[config.mk]
export PLATFORM = ihp-sg13g2
export DESIGN_NAME = serial_to_parallel_rx
export DESIGN_NICKNAME = d
export VERILOG_FILES = /design/src/rtl/serial_to_parallel_rx.sv
export SDC_FILE = /design/constraint.sdc
export NUM_CORES = 1
export LEC_CHECK = 0
export ABC_AREA = 1
export BUFFER_PORTS_ARGS = -buffer_cell sg13g2_buf_4
export CAP_MARGIN = 20
export CORE_ASPECT_RATIO = 0.8
export CORE_MARGIN = 20
export CORE_UTILIZATION = 25
export CTS_BUF_LIST = sg13g2_buf_16
export CTS_CLUSTER_DIAMETER = 100
export CTS_CLUSTER_SIZE = 7
export DETAILED_ROUTE_END_ITERATION = 10
export SYNTH_ARGS = -nofsm -noshare
export SYNTH_HDL_FRONTEND = slang
export SYNTH_SLANG_ARGS = --single-unit
export TNS_END_PERCENT = 10
[constraint.sdc]
create_clock -name clk -period 1.5 [get_ports clk]
set_input_delay 0.3 -clock clk [delete_from_list [all_inputs] [get_ports clk]]
set_output_delay 0.3 -clock clk [all_outputs]
set_load 0.02 [all_outputs]
[src/rtl/serial_to_parallel_rx.sv]
// Serial-to-parallel receiver: debounced strobe captures sdi LSB-first.
// Ports: clk, rst (sync, active-high), strobe_raw, sdi in;
//        data_o, data_valid, bit_count, word_count, hex_o out.
module serial_to_parallel_rx #(
    parameter  int WIDTH           = 8,
    parameter  int DEBOUNCE_CYCLES = 1250000,
    localparam int BC_W            = $clog2(WIDTH)
) (
    input  logic             clk,
    input  logic             rst,
    input  logic             strobe_raw,
    input  logic             sdi,
    output logic [WIDTH-1:0] data_o,
    output logic             data_valid,
    output logic [BC_W-1:0]  bit_count,
    output logic [7:0]       word_count,
    output logic [6:0]       hex_o
);

    localparam int DB_W = $clog2(DEBOUNCE_CYCLES);

    logic             strobe_s1_q, strobe_s_q;
    logic             sdi_s1_q, sdi_s_q;
    logic [DB_W-1:0]  db_cnt_q, db_cnt_d;
    logic             db_lvl_q, db_lvl_d;
    logic             db_dly_q;
    logic             cap;
    // Top bit of a word never lands here; it goes straight into data_o.
    logic [WIDTH-2:0] shreg_q, shreg_d;
    logic [BC_W-1:0]  bit_cnt_q, bit_cnt_d;
    logic [WIDTH-1:0] data_q, data_d;
    logic             valid_q, valid_d;
    logic [7:0]       word_q, word_d;
    logic [6:0]       hex_q, hex_d;

    function automatic logic [6:0] seg7(input logic [3:0] v);
        case (v)
            4'h0: seg7 = 7'b1000000;
            4'h1: seg7 = 7'b1111001;
            4'h2: seg7 = 7'b0100100;
            4'h3: seg7 = 7'b0110000;
            4'h4: seg7 = 7'b0011001;
            4'h5: seg7 = 7'b0010010;
            4'h6: seg7 = 7'b0000010;
            4'h7: seg7 = 7'b1111000;
            4'h8: seg7 = 7'b0000000;
            4'h9: seg7 = 7'b0010000;
            4'hA: seg7 = 7'b0001000;
            4'hB: seg7 = 7'b0000011;
            4'hC: seg7 = 7'b1000110;
            4'hD: seg7 = 7'b0100001;
            4'hE: seg7 = 7'b0000110;
            default: seg7 = 7'b0001110;
        endcase
    endfunction

    // Debounce: level must differ for DEBOUNCE_CYCLES consecutive cycles.
    always_comb begin
        db_cnt_d = db_cnt_q;
        db_lvl_d = db_lvl_q;
        if (strobe_s_q == db_lvl_q) begin
            db_cnt_d = '0;
        end else if (db_cnt_q == DB_W'(DEBOUNCE_CYCLES - 1)) begin
            db_lvl_d = strobe_s_q;
            db_cnt_d = '0;
        end else begin
            db_cnt_d = db_cnt_q + DB_W'(1);
        end
    end

    assign cap = db_lvl_q & ~db_dly_q;

    always_comb begin
        shreg_d   = shreg_q;
        bit_cnt_d = bit_cnt_q;
        data_d    = data_q;
        valid_d   = 1'b0;
        word_d    = word_q;
        if (cap) begin
            if (bit_cnt_q == BC_W'(WIDTH - 1)) begin
                data_d    = {sdi_s_q, shreg_q};
                valid_d   = 1'b1;
                word_d    = word_q + 8'd1;
                bit_cnt_d = '0;
                shreg_d   = '0;
            end else begin
                shreg_d[bit_cnt_q] = sdi_s_q;
                bit_cnt_d          = bit_cnt_q + BC_W'(1);
            end
        end
        hex_d = seg7(4'(bit_cnt_q));
    end

    // db and its delay reset high so a button held through reset
    // must be released and pressed again before it captures.
    always_ff @(posedge clk) begin
        if (rst) begin
            strobe_s1_q <= 1'b0;
            strobe_s_q  <= 1'b0;
            sdi_s1_q    <= 1'b0;
            sdi_s_q     <= 1'b0;
            db_cnt_q    <= '0;
            db_lvl_q    <= 1'b1;
            db_dly_q    <= 1'b1;
            shreg_q     <= '0;
            bit_cnt_q   <= '0;
            data_q      <= '0;
            valid_q     <= 1'b0;
            word_q      <= '0;
            hex_q       <= 7'b1000000;
        end else begin
            strobe_s1_q <= strobe_raw;
            strobe_s_q  <= strobe_s1_q;
            sdi_s1_q    <= sdi;
            sdi_s_q     <= sdi_s1_q;
            db_cnt_q    <= db_cnt_d;
            db_lvl_q    <= db_lvl_d;
            db_dly_q    <= db_lvl_q;
            shreg_q     <= shreg_d;
            bit_cnt_q   <= bit_cnt_d;
            data_q      <= data_d;
            valid_q     <= valid_d;
            word_q      <= word_d;
            hex_q       <= hex_d;
        end
    end

    assign data_o     = data_q;
    assign data_valid = valid_q;
    assign bit_count  = bit_cnt_q;
    assign word_count = word_q;
    assign hex_o      = hex_q;

endmodule

Word-level counts from Yosys, hierarchy flattened. Memories as Yosys holds them, arrays and structs flattened. A register that Yosys moved wholly into a read port is not among the register bits. Cells that the tools add are included.

Register bits: 54. Bits in read-only memories: 56. Bits of input ports: 4. Output and inout port bits: 27. Word-level logic and storage cells: 36. Memories: 1.

Add/sub/neg operators: 3. Order comparisons: 2. Equality and inequality tests: 3. Mux-type cells: 6. Bitwise logic cells: 4. Reductions and logical operators: 5.

Memory list: (name not given) (depth 8, bits a word 7, rd ports 1, clocked after memory_dff 1, wr ports 0, RTL line 37) `case (v)`.

Operators with widths (count): $add A21 B1 Y21 const B (1); $eq A21 B21 Y1 const B (1); $add A8 B1 Y8 const B (1); $bwmux W7 (1); $mux W7 (1); $lt A3 B4 Y1 const B (1); $reduce_and A2 Y1 (2); $add A3 B1 Y3 const B (1); $demux W1 S3 (1); $eq A3 B3 Y1 const B (1); $ge A3 B1 Y1 const B (1); $mux W3 (1); $not A1 Y1 (3); $reduce_or A3 Y1 (1); $mux W1 (2); $reduce_or A2 Y1 (1); $and A1 B1 Y1 (1); $eq A1 B1 Y1 (1); $logic_and A1 B1 Y1 (1).

Logic depth before layout (Yosys ltp). Gate-level depths: netlist of the first run.

Word-level depth: 6. Depth in mapped cells: 21. Depth with buffers taken out: 20.

Worst setup path before layout of the first run. Ideal clock, no wire load.

Path kind: register -> register. Start point: reg bit_cnt_q[0], in the netlist bit_count[0]. End point: reg word_q[7], in the netlist word_count[7]. Library setup time: 0.123 ns. Arrival time: 1.470 ns. Data required time: 1.377 ns. Slack: -0.093 ns. Cell stages (with the launch flop): 22. Buffers on the path: 1. Clock period less this slack: 1.593 ns. Path through: dfrbpq_1 buf_4 inv_1 nor2_1 inv_1 nor2_2 inv_2 nor2b_2 nand2_1 inv_1 nand2_1 inv_1 nand2_1 inv_1 nand2_1 inv_1 nand2_1 inv_1 nand2_1 inv_1 o21ai_1 a21oi_1.

Cells in the longest elaborated chain, start to end: 2.

RTL lines: start, declared (RTL line 30) `logic [BC_W-1:0] bit_cnt_q, bit_cnt_d;`; start signal, assigned (RTL line 120) `bit_cnt_q <= bit_cnt_d;`; $eq A3 B3 Y1 (RTL line 80) `if (bit_cnt_q == BC_W'(WIDTH - 1)) begin`; $reduce_and A2 Y1 (no line); end signal, assigned (RTL line 123) `word_q <= word_d;`; end, declared (RTL line 33) `logic [7:0] word_q, word_d;`.

No other way between the ends. A chain may end at the register's enable or synchronous reset.

Worst setup path in the final report of the first run.
Start point: reg db_cnt_q[1]. End point: reg db_cnt_q[20].

Cells in the longest elaborated chain, start to end: 2. Elaborated cells between the ends (all ways): 3. Classes of those cells: 1 x add/sub; 1 x eq/ne; 1 x reduce/logical.

RTL lines: start, declared (RTL line 24) `logic [DB_W-1:0] db_cnt_q, db_cnt_d;`; start signal, assigned (RTL line 116) `db_cnt_q <= db_cnt_d;`; branches (longest 2 deep; another with $add A21 B1 Y21).

Several ways; the timed one is not identified.

==> results of run 1 <==
==> logic make-up after synthesis <==
family / after synthesis / synth area share [%]
buffers and inverters: 57 / 6.90
AOI/OAI and AO/OA: 37 / 6.90
other: 1 / 0.149
DFF: 61 / 61.4
and+or+nand+nor: 140 / 24.6
==> worst max-delay path, delay by kind of cell, from the launching register on <==
kind	cells	cell delay [ns]
flops	1	0.19
simple gates	11	1.21
==> flip-flops by register name, indices dropped and copies added (netlist names) <==
register     flops
shreg_q          7
data_valid       1
db_dly_q         1
sdi_s_q          1
word_count       8
strobe_s1_q      1
db_cnt_q        21
strobe_s_q       1
hex_o            7
bit_count        3
db_lvl_q         1
data_o           8
sdi_s1_q         1
==> placed cells by master, fill, tap and decap left out, types with 2 or more instances in the layout <==
master / n
buf_16: 17
buf_4: 30
nor2_2: 3
nand3b_1: 2
tiehi: 61
nand4_1: 2
nand2_2: 7
inv_1: 57
o21ai_1: 17
nor2b_1: 6
nand2b_1: 2
buf_1: 24
nor3_2: 4
a21oi_1: 20
nor2_1: 44
nand3_1: 10
inv_2: 7
nor3_1: 35
dfrbpq_1: 55
dfrbpq_2: 6
nor2b_2: 2
nand2_1: 21
==> report_power, final <==
| group | total, mW | internal [mW] | switching, mW |
|---|---|---|---|
| registers | 2.21 | 2.21 | 0.00420 |
| clock network | 2.28 | 1.66 | 0.624 |
| logic | 0.0529 | 0.0129 | 0.0400 |
| total | 4.55 | 3.88 | 0.668 |
==> how the worst min path moves through the flow <==
stage / end / slack, ns
after floorplan: sdi_s_q$_SDFF_PP0_ / 0.25
after global placement: strobe_s_q$_SDFF_PP0_ / 0.25
after detailed placement: strobe_s_q$_SDFF_PP0_ / 0.25
after CTS: sdi_s1_q$_SDFF_PP0_ / 0.22
after global routing: sdi_s1_q$_SDFF_PP0_ / 0.22
final: sdi_s1_q$_SDFF_PP0_ / 0.24
==> cell type report <==
class                      count  area [um^2]
multi-input combinational    177         1560
clock buffer                  17          771
timing repair buffer          54          610
fill                        1203        12100
sequential                    61         3000
inverter                      49          279
tie                           61          443
clock inverter                15         81.6
==> through the flow <==
stage	cell area (um^2)	TNS (ns)	worst slack, ns
4_1_cts	6720	-0.0337	-0.0337
5_1_grt	6740	-0.974	-0.247
3_5_place_dp	5850	-0.0381	-0.0381
6_report	6740	-0.0266	-0.0266
2_1_floorplan	5320	-0.0873	-0.0459
3_3_place_gp	5850	-0.00261	-0.00261
==> per-layer routing <==
metal,global-route usage [%],vias up,wire [um]
Metal5,0,-,0
Metal2,7.92,914,4010
Metal1,-,1204,-
Metal4,0,0,67
Metal3,6.30,20,3770
==> timing repair <==
item,CTS,global route
gates cloned,0,0
endpoints found under the setup margin,2,7
hold buffers,0,0
resized for setup,4,11
==> impl_metrics.csv, run 1 <==
group,metric,value,unit
route,vias,2138,
power,power.density,674,nW/um^2
synth,yosysSeqAreaShare,61.4,%
critical_path,max_stage_delay,0.19,ns
route,drtPass1Iterations,4,
clocking,clock_latency,0.22,ns
floorplanning,start_util,25.9,%
critical_path,endpoint,"db_cnt_q[20]$_SDFF_PP0_",
placed_design,dp_cells,402,
timing,finalHoldViolations,0,
run_status,violations,"fanout limit, setup timing",
power,p_total,4.55,mW
timing,slew_headroom,91.7,%
layout,final_cell_count_no_fill,434,
synth,ys_ff_latch,61,
placed_design,gp_congestion,0.490,
layout,area.growth.synth_to_final,38.6,%
synth,synth.distinct_cells,22,
critical_path,required,1.59,ns
timing,period_share,102,%
route,remaining_drc_errors,0,
timing,slew_viol_final,0,
clocking,htreeDepth,4,
timing,whs,0.240,ns
placed_design,numPortBuffers,30,
critical_path,crit_type,"flop to flop",
route,viasPerCell,4.93,
global_routing,grt_remaining_overflow,0,
critical_path,path_cells,"nand2_2, nor3_2, nand4_1, nor3_2, nand3_1, nor3_2, nand3_1, nor3_2, nand3_1, nand2_2, nor2b_2",
synth,synth_top_cells_by_count,"dfrbpq_1, inv_1, nor2_1",
clocking,clockBufferDepth,2,
timing,finalSetupViolCount,1,
synth,ys_warn_count,1,
floorplanning,die_x,196,um
route,avgRoutedWirePerCell,18.1,um
hold_path,min_from,"sdi",
clocking,cts_sinks,61,
critical_path,reg2reg_from,"db_cnt_q[1]$_SDFF_PP0_",
clocking,clk_pin_slew,0.02,ns
layout,fin_nets,425,
critical_path,path_max_fanout,4,
critical_path,r2r_slack,-0.03,ns
floorplanning,dieArea,32300,um^2
hold_path,min_path_type,"input port to flop",
clocking,cts_root_buf,"buf_16",
power,p_leak,792,nW
synth,synth_cells,296,
synth,synthTopCellsByArea,"dfrbpq_1, nor2_1, nor3_1",
critical_path,arrival,1.62,ns
synth,synth_top_area_cell,"dfrbpq_1",
clocking,cts_setup_buffers,0,
critical_path,slowest_stage,"dfrbpq_2",
clocking,tritoncts,"done",
layout,fin_util,35.9,%
critical_path,worstSetupEndpointType,"flop",
global_routing,grt_pass1_wl,12.7,mm
synth,synth_most_common_cell,"dfrbpq_1",
synth,yosysTopAreaCellShare,61.4,%
global_routing,grt_max_degree,17,
timing,finalCriticalPeriod,1.53,ns
global_routing,grt_pass1_vias,2210,
critical_path,crit_path_start,"db_cnt_q[1]$_SDFF_PP0_",
job,maxCapViolCount,0,
timing,clock_skew,0.0142,ns
synth,synth_area_per_cell,16.4,um^2
layout,n_antenna_cell,0,
floorplanning,pin_count,31,
global_routing,antenna_found_initial,0,
timing,rsz0062_at_grt,"yes",
timing,fin_ws,-0.0266,ns
synth,synth_flop_cell,"dfrbpq_1",
global_routing,grtUsageTotal,3.51,%
floorplanning,die_y,165,um
power,peakVddDrop,4.47,mV
critical_path,path_common_cell,"nor3_2",
synth,synth_area,4870,um^2
placed_design,hpwl,6.07,mm
hold_path,hold_depth,2,
route,antenna_left,0,
timing,clock.fmax,655,MHz
critical_path,start_kind,"flop",
route,drt_iter0_markers,40,
layout,drive_above_1_share,17.7,%
floorplanning,tap_cells,0,
critical_path,r2r-end,"db_cnt_q[20]$_SDFF_PP0_",
floorplanning,core_area,18800,um^2
run_status,status,"finished, violations left",
timing,drv_fanout,1,
floorplanning,row_count,32,
clocking,numCtsBuffers,17,
route,wl,7.85,mm
critical_path,ff2ff_path_depth,11,
timing,worst_pin_slew,0.209,ns
Power figures use the tool's default switching activity.
==> run 2: changes to the inputs <==
Clock period 1.5 ns to 1.6 ns, I/O delays scaled along.
==> impl_metrics.csv, run 2 (synthesis results as in run 1) <==
group,metric,value,unit
critical_path,start_kind,"flop",
job,maxCapViolCount,0,
placed_design,pre_cts_ws,0.00964,ns
global_routing,metal3_usage,5.87,%
critical_path,path_cells,"nand2_2, nor3_2, nand4_1, buf_2, nor3_2, nand3_1, nor3_2, nand3_1, nor3_2, nand2_2, nand2b_2, nor2b_2",
layout,fin_nets,426,
global_routing,grt_pass1_vias,2152,
power,p_sw,0.582,mW
power,peakVddDrop,12.1,mV
layout,largest_register_ffs,21,
floorplanning,die_x,196,um
global_routing,grtUsageTotal,3.33,%
timing,period_share,94.7,%
floorplanning,row_count,32,
timing,finalSetupTns,0,ns
timing,finalSetupViolCount,0,
route,vias,2079,
power,combPwrFrac,1.2,%
route,drtPass1Iterations,4,
power,power.density,628,nW/um^2
floorplanning,tap_cells,0,
layout,finalInstanceArea,6680,um^2
timing,clock.fmax,660,MHz
power,p_leak,799,nW
critical_path,path_common_cell,"nor3_2",
clocking,clock_latency,0.21,ns
timing,worst_pin_slew,0.255,ns
timing,slew_headroom,89.8,%
critical_path,ff2ff_path_depth,12,
route,viasPerCell,4.91,
critical_path,slowest_stage,"dfrbpq_2",
layout,regMostFlops,"db_cnt_q",
run_status,violations,"fanout limit",
hold_path,hold_depth,1,
layout,area.growth.synth_to_final,37.3,%
critical_path,reg2reg_from,"db_cnt_q[0]$_SDFF_PP0_",
timing,finalHoldViolations,0,
placed_design,numPortBuffers,30,
timing,whs,0.258,ns
timing,slew_viol_final,0,
power,intPower,3.62,mW
critical_path,path_buf_inv,1,
critical_path,r2r-end,"db_cnt_q[20]$_SDFF_PP0_",
layout,mostFrequentLayoutCell,"tiehi",
hold_path,min_to,"sdi_s_q$_SDFF_PP0_",
clocking,tritoncts,"done",
critical_path,arrival,1.61,ns
clocking,hold_buffers,0,
critical_path,worstSetupEndpointType,"flop",
clocking,clk_pin_slew,0.02,ns
clocking,htreeDepth,4,
global_routing,grt_pass1_wl,12.3,mm
floorplanning,pin_count,31,
layout,drive_above_1_share,17.7,%
floorplanning,start_util,25.9,%
critical_path,path_delay_family,"simple AND/OR/NAND/NOR gates",
critical_path,max_stage_delay,0.19,ns
route,wl,7.60,mm
layout,most-common-layout-cells,"tiehi, dfrbpq_1, nor2_1, inv_1, nor3_1",
route,avgRoutedWirePerCell,18.0,um
route,remaining_drc_errors,0,
placed_design,hpwl,6.00,mm
power,p_seq_share,49.4,%
clocking,cts_root_buf,"buf_16",
global_routing,antenna_found_initial,0,
floorplanning,core_area,18800,um^2
run_status,status,"finished, violations left",
timing,drv_fanout,1,
timing,clock_skew,0.00420,ns
placed_design,dpl-instance-area,5830,um^2
timing,fin_ws,0.0851,ns
global_routing,grt_remaining_overflow,0,
global_routing,grt_max_degree,17,
global_routing,globalRoutemetal4Util,0,%
clocking,cts_sinks,61,
critical_path,crit_type,"flop to flop",
critical_path,r2r_slack,0.09,ns
hold_path,min_path_type,"flop to flop",
timing,rsz0062_at_grt,"yes",
global_routing,grt-busiest-layer,"Metal2",
clocking,numCtsBuffers,17,
clocking,clockBufferDepth,2,
route,drt_iter0_markers,50,
layout,fin_util,35.5,%
floorplanning,dieArea,32300,um^2
timing,finalCriticalPeriod,1.51,ns
placed_design,gp_congestion,0.488,
layout,final_cell_count_no_fill,423,
critical_path,cp.depth,12,
hold_path,min_from,"sdi_s1_q$_SDFF_PP0_",
placed_design,dp_cells,400,
power,switching_share,13.9,%
floorplanning,die_y,165,um
critical_path,required,1.69,ns
layout,n_antenna_cell,0,
critical_path,path_max_fanout,4,
power,pwr-share-clk,49.4,%
global_routing,grt_use_metal2,7.68,%
route,antenna_left,0,
power,p_total,4.20,mW
## run 2: cell types whose count changed in the layout (fill, tap and decap cells not counted)
| cell | delta |
|---|---|
| buf_2 | +1 |
| inv_1 | -14 |
| nor3_2 | +1 |
| nor2_1 | +1 |
| nor2_2 | -1 |
| dfrbpq_2 | -3 |
| nand2_2 | -2 |
| dfrbpq_1 | +3 |
| nor3_1 | -1 |
| inv_2 | +2 |
| nand2_1 | +2 |
## run 2: cell type report
type | instances | area, um^2
fillers | 1199 | 12100
flip-flops and latches | 61 | 2990
multi-input cells | 177 | 1560
clock buffers | 17 | 771
repair buffers | 55 | 619
tie cells | 61 | 443
inverters | 49 | 283
clock inverters | 3 | 16.3
## run 2: worst max path at each step
stage                                             to                 startpoint
after global placement    word_count[7]$_SDFFE_PP0P_      db_lvl_q$_SDFFE_PP1P_
after CTS                 word_count[7]$_SDFFE_PP0P_      db_lvl_q$_SDFFE_PP1P_
after floorplan           word_count[7]$_SDFFE_PP0P_  bit_count[0]$_SDFFE_PP0P_
final                        db_cnt_q[20]$_SDFF_PP0_     db_cnt_q[0]$_SDFF_PP0_
after detailed placement  word_count[7]$_SDFFE_PP0P_      db_lvl_q$_SDFFE_PP1P_
after global routing      word_count[7]$_SDFFE_PP0P_      db_lvl_q$_SDFFE_PP1P_
## run 2: repair_timing
action / CTS / global route
setup buffers: 0 / 3
setup endpoints to repair: 0 / 5
resized for setup: 0 / 15
## run 2: layer usage
layer / share of wire [%] / up-vias / wire length [um]
Metal1: - / 1191 / -
Metal2: 53 / 878 / 4030
Metal4: 0.37 / 0 / 28
Metal3: 47 / 10 / 3550
Metal5: 0 / - / 0
## run 2: power groups by stage
stage	combinational, mW	sequential [mW]	clock [mW]
global placement	0.0481	2.09	0
CTS	0.0486	2.07	2.11
detailed placement	0.0484	2.09	0
floorplan	0.0354	2.08	0
finish	0.0501	2.07	2.08
global route	0.0589	2.07	2.17
